### src/rtl/io_control_unit_pkg.sv
// Package cpu_ctrl_pkg: shared definitions for the I/O control sequencer.
//   - state_e   : 4-bit sequencer state encoding
//   - OPC_*     : 5-bit opcodes handled by this unit (in, out, nop, halt)
//   - OP_NONE   : ALU operation code meaning "no ALU activity"
//   - RC_/LD_/SC_ bit indices into reg_ctl, ld_ctl and src_ctl
package cpu_ctrl_pkg;

    typedef enum logic [3:0] {
        ST_RST  = 4'd0,
        ST_T0   = 4'd1,
        ST_T1   = 4'd2,
        ST_T2   = 4'd3,
        ST_T3   = 4'd4,
        ST_HALT = 4'd5
    } state_e;

    localparam logic [4:0] OPC_IN   = 5'b10110;
    localparam logic [4:0] OPC_OUT  = 5'b10111;
    localparam logic [4:0] OPC_NOP  = 5'b11010;
    localparam logic [4:0] OPC_HALT = 5'b11011;

    localparam logic [4:0] OP_NONE  = 5'b00000;

    localparam int RC_W = 7;
    localparam int LD_W = 13;
    localparam int SC_W = 8;

    // reg_ctl = {Gra,Grb,Grc,Rin,Rout,BAout,CON_in}
    localparam int RC_GRA    = 6;
    localparam int RC_GRB    = 5;
    localparam int RC_GRC    = 4;
    localparam int RC_RIN    = 3;
    localparam int RC_ROUT   = 2;
    localparam int RC_BAOUT  = 1;
    localparam int RC_CONIN  = 0;

    // ld_ctl = {MARin,Zlowin,Zhighin,PCin,MDRin,IRin,Yin,LOin,HIin,OutPortin,IncPC,read,write}
    localparam int LD_MARIN  = 12;
    localparam int LD_ZLOWIN = 11;
    localparam int LD_ZHIIN  = 10;
    localparam int LD_PCIN   = 9;
    localparam int LD_MDRIN  = 8;
    localparam int LD_IRIN   = 7;
    localparam int LD_YIN    = 6;
    localparam int LD_LOIN   = 5;
    localparam int LD_HIIN   = 4;
    localparam int LD_OUTPIN = 3;
    localparam int LD_INCPC  = 2;
    localparam int LD_READ   = 1;
    localparam int LD_WRITE  = 0;

    // src_ctl = {HIout,LOout,ZHIout,ZLOout,PCout,MDRout,Inportout,Cout}
    localparam int SC_HIOUT  = 7;
    localparam int SC_LOOUT  = 6;
    localparam int SC_ZHIOUT = 5;
    localparam int SC_ZLOOUT = 4;
    localparam int SC_PCOUT  = 3;
    localparam int SC_MDROUT = 2;
    localparam int SC_INPOUT = 1;
    localparam int SC_COUT   = 0;

endpackage

### src/rtl/io_control_unit_if.sv
// Interface io_control_unit_if: control-unit <-> datapath bus signals.
//   ir, in_valid, out_ready               : datapath/port inputs to the sequencer
//   reg_ctl, ld_ctl, src_ctl, operation   : bus strobes produced by the sequencer
//   run, illegal_op, io_timeout           : status outputs
// Modports: master = control unit (drives strobes), slave = datapath side.
interface io_control_unit_if
    import cpu_ctrl_pkg::*;
#(
    parameter int IR_W = 32
);
    logic [IR_W-1:0] ir;
    logic            in_valid;
    logic            out_ready;
    logic [RC_W-1:0] reg_ctl;
    logic [LD_W-1:0] ld_ctl;
    logic [SC_W-1:0] src_ctl;
    logic [4:0]      operation;
    logic            run;
    logic            illegal_op;
    logic            io_timeout;

    modport master (
        input  ir, in_valid, out_ready,
        output reg_ctl, ld_ctl, src_ctl, operation, run, illegal_op, io_timeout
    );

    modport slave (
        output ir, in_valid, out_ready,
        input  reg_ctl, ld_ctl, src_ctl, operation, run, illegal_op, io_timeout
    );
endinterface

### src/rtl/io_control_unit_decode.sv
// Module io_opcode_decode: combinational opcode classifier for the T3 step.
//   ir_i          : current IR contents; opcode is the top 5 bits
//   is_in_o       : opcode is in
//   is_out_o      : opcode is out
//   is_nop_o      : opcode is nop
//   is_halt_o     : opcode is halt
//   is_illegal_o  : opcode is none of the above
module io_opcode_decode
    import cpu_ctrl_pkg::*;
#(
    parameter int IR_W = 32
) (
    input  logic [IR_W-1:0] ir_i,
    output logic            is_in_o,
    output logic            is_out_o,
    output logic            is_nop_o,
    output logic            is_halt_o,
    output logic            is_illegal_o
);
    logic [4:0] opc;
    logic       unused_ir;

    assign opc       = ir_i[IR_W-1 -: 5];
    // Operand fields belong to later instruction classes.
    assign unused_ir = ^ir_i[IR_W-6:0];

    assign is_in_o      = (opc == OPC_IN);
    assign is_out_o     = (opc == OPC_OUT);
    assign is_nop_o     = (opc == OPC_NOP);
    assign is_halt_o    = (opc == OPC_HALT);
    assign is_illegal_o = ~(is_in_o | is_out_o | is_nop_o | is_halt_o);
endmodule

### src/rtl/io_control_unit.sv
// Module io_control_unit: Moore control sequencer for fetch (T0-T2) and the
// I/O execute step (T3) of in, out, nop and halt.
//   clock : system clock, rising edge
//   clear : asynchronous active-high reset (state -> RST, all outputs 0)
//   bus   : io_control_unit_if.master (ir/in_valid/out_ready in; strobes and status out)
// Optional feature macro: IO_HANDSHAKE_EN
//   defined   : T3 of in/out waits for in_valid/out_ready, bounded by TIMEOUT
//               wait cycles, after which io_timeout pulses and the step is abandoned.
//   undefined : T3 is always one cycle, handshake inputs ignored, io_timeout = 0.
module io_control_unit
    import cpu_ctrl_pkg::*;
#(
    parameter int IR_W    = 32,
    parameter int TIMEOUT = 255
) (
    input  logic              clock,
    input  logic              clear,
    io_control_unit_if.master bus
);
    state_e state_q;

    logic is_in, is_out, is_nop, is_halt, is_illegal;

    io_opcode_decode #(.IR_W(IR_W)) u_dec (
        .ir_i         (bus.ir),
        .is_in_o      (is_in),
        .is_out_o     (is_out),
        .is_nop_o     (is_nop),
        .is_halt_o    (is_halt),
        .is_illegal_o (is_illegal)
    );

    // in_go/out_go: the I/O strobes may fire this cycle.
    // hs_expired: the handshake wait has run out in this cycle.
    logic in_go, out_go, hs_wait, hs_expired;

`ifdef IO_HANDSHAKE_EN
    localparam logic [7:0] TMO = TIMEOUT[7:0];
    logic [7:0] wait_cnt_q;

    assign in_go      = bus.in_valid;
    assign out_go     = bus.out_ready;
    assign hs_wait    = (is_in & ~bus.in_valid) | (is_out & ~bus.out_ready);
    assign hs_expired = hs_wait & (wait_cnt_q == TMO);
`else
    logic unused_hs;

    assign in_go      = 1'b1;
    assign out_go     = 1'b1;
    assign hs_wait    = 1'b0;
    assign hs_expired = 1'b0;
    assign unused_hs  = bus.in_valid ^ bus.out_ready ^ is_nop;
`endif

    always_ff @(posedge clock or posedge clear) begin
        if (clear) begin
            state_q <= ST_RST;
`ifdef IO_HANDSHAKE_EN
            wait_cnt_q <= '0;
`endif
        end else begin
            case (state_q)
                ST_RST: state_q <= ST_T0;
                ST_T0:  state_q <= ST_T1;
                ST_T1:  state_q <= ST_T2;
                ST_T2: begin
                    state_q <= ST_T3;
`ifdef IO_HANDSHAKE_EN
                    wait_cnt_q <= '0;
`endif
                end
                ST_T3: begin
                    if (is_halt) begin
                        state_q <= ST_HALT;
                    end else if (hs_wait && !hs_expired) begin
                        // Hold in T3 while the port is not ready.
`ifdef IO_HANDSHAKE_EN
                        wait_cnt_q <= wait_cnt_q + 8'd1;
`endif
                        state_q <= ST_T3;
                    end else begin
                        state_q <= ST_T0;
                    end
                end
                ST_HALT: state_q <= ST_HALT;
                default: state_q <= ST_RST;
            endcase
        end
    end

    // Output decode: pure function of state (plus ir/handshake in T3), so the
    // async clear forces every strobe low through state_q = RST.
    logic [RC_W-1:0] reg_c;
    logic [LD_W-1:0] ld_c;
    logic [SC_W-1:0] src_c;
    logic            run_c, ill_c, tmo_c;

    always_comb begin
        reg_c = '0;
        ld_c  = '0;
        src_c = '0;
        run_c = 1'b0;
        ill_c = 1'b0;
        tmo_c = 1'b0;
        case (state_q)
            ST_T0: begin
                run_c             = 1'b1;
                src_c[SC_PCOUT]   = 1'b1;
                ld_c[LD_MARIN]    = 1'b1;
                ld_c[LD_INCPC]    = 1'b1;
                ld_c[LD_ZLOWIN]   = 1'b1;
            end
            ST_T1: begin
                run_c             = 1'b1;
                src_c[SC_ZLOOUT]  = 1'b1;
                ld_c[LD_PCIN]     = 1'b1;
                ld_c[LD_MDRIN]    = 1'b1;
                ld_c[LD_READ]     = 1'b1;
            end
            ST_T2: begin
                run_c             = 1'b1;
                src_c[SC_MDROUT]  = 1'b1;
                ld_c[LD_IRIN]     = 1'b1;
            end
            ST_T3: begin
                run_c = 1'b1;
                if (is_in && in_go) begin
                    reg_c[RC_GRA]    = 1'b1;
                    reg_c[RC_RIN]    = 1'b1;
                    src_c[SC_INPOUT] = 1'b1;
                end
                if (is_out && out_go) begin
                    reg_c[RC_GRA]    = 1'b1;
                    reg_c[RC_ROUT]   = 1'b1;
                    ld_c[LD_OUTPIN]  = 1'b1;
                end
                ill_c = is_illegal;
                tmo_c = hs_expired;
            end
            default: ;
        endcase
    end

    assign bus.reg_ctl    = reg_c;
    assign bus.ld_ctl     = ld_c;
    assign bus.src_ctl    = src_c;
    assign bus.operation  = OP_NONE;
    assign bus.run        = run_c;
    assign bus.illegal_op = ill_c;
    assign bus.io_timeout = tmo_c;
endmodule

### src/flat_wrapper.sv
// flat-port wrapper written by rule: the top's interface ports become plain ports
module io_control_unit_flat import cpu_ctrl_pkg::*;
#(
    parameter int IR_W    = 32,
    parameter int TIMEOUT = 255
)
  (clock, clear, bus_ir, bus_in_valid, bus_out_ready, bus_reg_ctl, bus_ld_ctl, bus_src_ctl, bus_operation, bus_run, bus_illegal_op, bus_io_timeout);
  io_control_unit_if #(.IR_W(IR_W)) bus_i ();
  input  logic clock;
  input  logic clear;
  input wire logic [$bits(bus_i.ir)-1:0] bus_ir;
  input wire logic [$bits(bus_i.in_valid)-1:0] bus_in_valid;
  input wire logic [$bits(bus_i.out_ready)-1:0] bus_out_ready;
  output wire logic [$bits(bus_i.reg_ctl)-1:0] bus_reg_ctl;
  output wire logic [$bits(bus_i.ld_ctl)-1:0] bus_ld_ctl;
  output wire logic [$bits(bus_i.src_ctl)-1:0] bus_src_ctl;
  output wire logic [$bits(bus_i.operation)-1:0] bus_operation;
  output wire logic [$bits(bus_i.run)-1:0] bus_run;
  output wire logic [$bits(bus_i.illegal_op)-1:0] bus_illegal_op;
  output wire logic [$bits(bus_i.io_timeout)-1:0] bus_io_timeout;
  assign bus_i.ir = bus_ir;
  assign bus_i.in_valid = bus_in_valid;
  assign bus_i.out_ready = bus_out_ready;
  assign bus_reg_ctl = bus_i.reg_ctl;
  assign bus_ld_ctl = bus_i.ld_ctl;
  assign bus_src_ctl = bus_i.src_ctl;
  assign bus_operation = bus_i.operation;
  assign bus_run = bus_i.run;
  assign bus_illegal_op = bus_i.illegal_op;
  assign bus_io_timeout = bus_i.io_timeout;
  io_control_unit #(.IR_W(IR_W), .TIMEOUT(TIMEOUT)) u_core (.clock(clock), .clear(clear), .bus(bus_i));
endmodule
### config.mk
export PLATFORM = ihp-sg13g2
export DESIGN_NAME = io_control_unit_flat
export DESIGN_NICKNAME = d
export VERILOG_FILES = /design/src/rtl/io_control_unit_pkg.sv /design/src/rtl/io_control_unit_if.sv /design/src/rtl/io_control_unit_decode.sv /design/src/rtl/io_control_unit.sv /design/src/flat_wrapper.sv
export SDC_FILE = /design/constraint.sdc
export NUM_CORES = 1
export LEC_CHECK = 0
export BUFFER_PORTS_ARGS = -buffer_cell sg13g2_buf_2
export CORE_AREA = 25 25 88 91
export DETAILED_ROUTE_END_ITERATION = 12
export DIE_AREA = 0 0 113 116
export PLACE_DENSITY_LB_ADDON = 0.15
export SLEW_MARGIN = 25
export SYNTH_ARGS = -nofsm -noshare
export SYNTH_HDL_FRONTEND = slang
export SYNTH_HIERARCHICAL = 1
export SYNTH_SLANG_ARGS = --single-unit
### constraint.sdc
create_clock -name clock -period 1.3 [get_ports clock]
set_input_delay 0.13 -clock clock [delete_from_list [all_inputs] [get_ports clock]]
set_output_delay 0.13 -clock clock [all_outputs]
set_load 0.05 [all_outputs]
* After elaboration in Yosys (flattened, before gate mapping) *
Index checks and enable logic that the tools add are counted.

storage, ports and cells
  register bits = 4
  bits of input ports = 36
  logic and storage cells = 32

cells by class
  reduce and logical (&&, ||, !) cells = 2
  bitwise logic cells = 4
  eq/ne operators = 9
  mux-type cells = 16

operator list
  cell                                                 count
  case mux 4 bit (6 select lines)                      1
  equality test 5 bit, second input constant           4
  2-to-1 mux 1 bit                                     11
  equality test 4 x 2 -> 1 bit, second input constant  2
  equality test 4 x 3 -> 1 bit, second input constant  2
  2-to-1 mux 2 bit                                     3
  equality test 4 x 1 -> 1 bit, second input constant  1
  logical NOT 4 bit                                    1
  OR reduction 4 bit                                   1
  2-to-1 mux 3 bit                                     1
  OR 1 bit                                             3
  NOT 1 bit                                            1

* Longest topological paths before layout *
  depth after elaboration = 6
  depth in mapped cells = 4
  gate-level depth less buffers = 4

* Hierarchy *
Netlist, hierarchy kept.

by module, submodules not included
  module            times used  area an instance (um^2)  cells an instance
  io_control_unit   1           586.1                    52
  io_opcode_decode  1           90.7                     9

* Least setup slack after synthesis *
Ideal clock, no wire load.

  kind = register to output
  from = register u_core.state_q[1]
  to = output port bus_ld_ctl[8]
  data arrival time = 1.193 ns
  path slack = -0.023 ns
  stages on the path, launching flop included = 4
  path buffers = 1
  path through = dfrbpq_1 > inv_1 > nor3_1 > buf_1

on the way
  longest elaborated chain between the ends = 2

RTL lines
  what                          line                    text
  from (decl)                   io_control_unit.sv:20   state_e state_q;
  from (signal assigned)        io_control_unit.sv:57   state_q <= ST_RST;
  from (signal assigned)        io_control_unit.sv:63   ST_RST: state_q <= ST_T0;
  from (signal assigned)        io_control_unit.sv:64   ST_T0: state_q <= ST_T1;
  equality test 4 x 2 -> 1 bit  io_control_unit.sv:105  case (state_q)
  2-to-1 mux 2 bit              io_control_unit.sv:105
  to (decl)                     flat_wrapper.sv:15      output wire logic [$bits(bus_i.ld_ctl)-1:0] bus_ld_ctl;

Every way passes these cells.

* Final worst setup path *
  from = register u_core.state_q[2]
  to = output port bus_reg_ctl[3]

on the way
  longest elaborated chain between the ends = 2

RTL lines
  what                          line                    text
  equality test 4 x 3 -> 1 bit  io_control_unit.sv:105
  2-to-1 mux 2 bit              io_control_unit.sv:105
  to (decl)                     flat_wrapper.sv:14      output wire logic [$bits(bus_i.reg_ctl)-1:0] bus_reg_ctl;

Every way passes these cells.

==> metrics.yaml <==
outcome: "completed"
route.detailed.drc: 0
drt-initial-drc-count: 18
die_w_microns: 113
firstDrtPassIters: 2
yosysWarnings: 5
top_register: "u_core/state_q"
grt_antenna_before_repair: 0
cts_tree: "built"
dieArea_sq_um: 13100
timing.setup.tns_ns: 0
cts_root_buf: "buf_2"
grt_first_pass_wirelength_microns: 3040
synth_cells: 60
hold_class: "in -> async"
final_nets: 114
worstPathRequired_ns: 1.17
drive_gt1_share_pct: 40.3
synth_area_sq_um: 668
place_area_sq_um: 802
hold_viol: 0
worst_slew_pin_slew_ns: 0.158
crit_path_start_kind: "flop"
setup_viol: 0
area_growth_pct: 25.0
tapCellCount: 0
maxSlewHeadroom_pct: 93.7
vias_per_cell: 4.26
post_drt_wl_per_cell_microns: 27.3
drv_fanout: 0
antennaDiodeCount: 0
antenna_left: 0
r2r_slack_ns: 0.56
reg2reg_depth: 3
cts_setup_buffers: 0
die_h_microns: 116
grt_max_degree: 8
clk_latency_ns: 0.14
place.gp.congestion: 0.543
htree_levels: 1
power.density_nw_per_um2: 1160
cp_max_fo: 7
io_pins: 72
fin_crit_sh_pct: 77.1
fillers: 314
timing.rr.start: "u_core/state_q[2]$_DFF_PP0_"
grt.total_usage_pct: 2.29
ctsHoldBuffers: 0
rsz0062_at_grt: "no"
worst_hold_slack_ns: 0.239
end_kind: "output port"
slew_viol_final: 0
fin_area_sq_um: 835
fin_cells: 77
reg_top3: "u_core/state_q: 3 flops"
numClockSinks: 3
r2r-end: "u_core/state_q[2]$_DFF_PP0_"
vdd_drop_max_mv: 1.75
grt_pass1_vias: 395
portBuffers: 23
max_freq_mhz: 997
coreArea_sq_um: 4010
static-leakage-power_nw: 197
arrival_ns: 0.87
dp_hpwl_microns: 1900
dpl.cell_count: 73
wirelength_microns: 2100
fin_crit_ns: 1.00
grt-ovfl-total: 0
cts_made_buffers: 3
start_util_pct: 16.7
rows: 17
cts.clk_slew.worst_paths_ns: 0.03
path_class: "reg -> out"
dr_total_vias: 328
drv_cap: 0
largest_reg_flops: 3
fin_skew_ns: 0.00215
cts_buffer_depth: 2
syn_avg_cell_area_sq_um: 11.1
cts-resized-gates: 0
fin_util_pct: 20.8
critical path: stages, from the launching register on:
cell and delay [ns]:
dfrbpq_1 0.27, buf_1 0.17, and3_1 0.15, buf_2 0.15
worst max path at each step:
stage | start | to | slack (ns) | cells after the start
2_1_floorplan | u_core/state_q[1]$_DFF_PP0_ | bus_src_ctl[2] | -0.001 | 3
4_1_cts | u_core/state_q[2]$_DFF_PP0_ | bus_ld_ctl[3] | 0.28 | 3
3_5_place_dp | bus_ir[30] | bus_reg_ctl[6] | 0.36 | 6
5_1_grt | u_core/state_q[2]$_DFF_PP0_ | bus_reg_ctl[3] | 0.21 | 3
6_report | u_core/state_q[2]$_DFF_PP0_ | bus_reg_ctl[3] | 0.30 | 3
3_3_place_gp | bus_ir[30] | bus_reg_ctl[6] | 0.37 | 6
area by class of cell:
type	instances	area, sq um	share of cell area (%)
Clock buffer	3	27.2	3.26
Clock inverter	1	5.44	0.652
Inverter	3	16.3	1.96
Multi-Input combinational cell	24	285	34.1
Sequential cell	3	147	17.6
Tie cell	19	138	16.5
Timing Repair Buffer	24	216	25.9
per-layer routing:
layer   part of all wire [%]  up-vias  GRT usage (%)  routed length, microns
Metal3                    52        0           4.20                    1090
Metal1                     -      179              -                       -
Metal5                     0        -              0                       0
Metal4                     0        0              0                       0
Metal2                    48      149           4.99                    1010
stage by stage:
step	total power [mW]	worst slack, ns
after global routing	1.03	0.209
after CTS	0.983	0.276
final	0.970	0.297
after floorplan	0.785	-0.00122
after detailed placement	0.902	0.358
after global placement	0.897	0.365
layout by cell type, fill, tap and decap left out, types with 2 or more instances in the layout:
| cell | instances |
|---|---|
| nand2b_2 | 2 |
| inv_1 | 4 |
| tielo | 19 |
| nor3_2 | 2 |
| xnor2_1 | 3 |
| dfrbpq_1 | 3 |
| buf_2 | 26 |
| nor2_1 | 3 |
| and3_1 | 4 |
| nor3_1 | 2 |
power breakdown:
part,switching [mW],total (mW),internal [mW]
logic,0.483,0.656,0.173
clock network,0.0295,0.0769,0.0472
registers,0.0489,0.237,0.188
No activity file was read; power rests on OpenSTA's default activity.
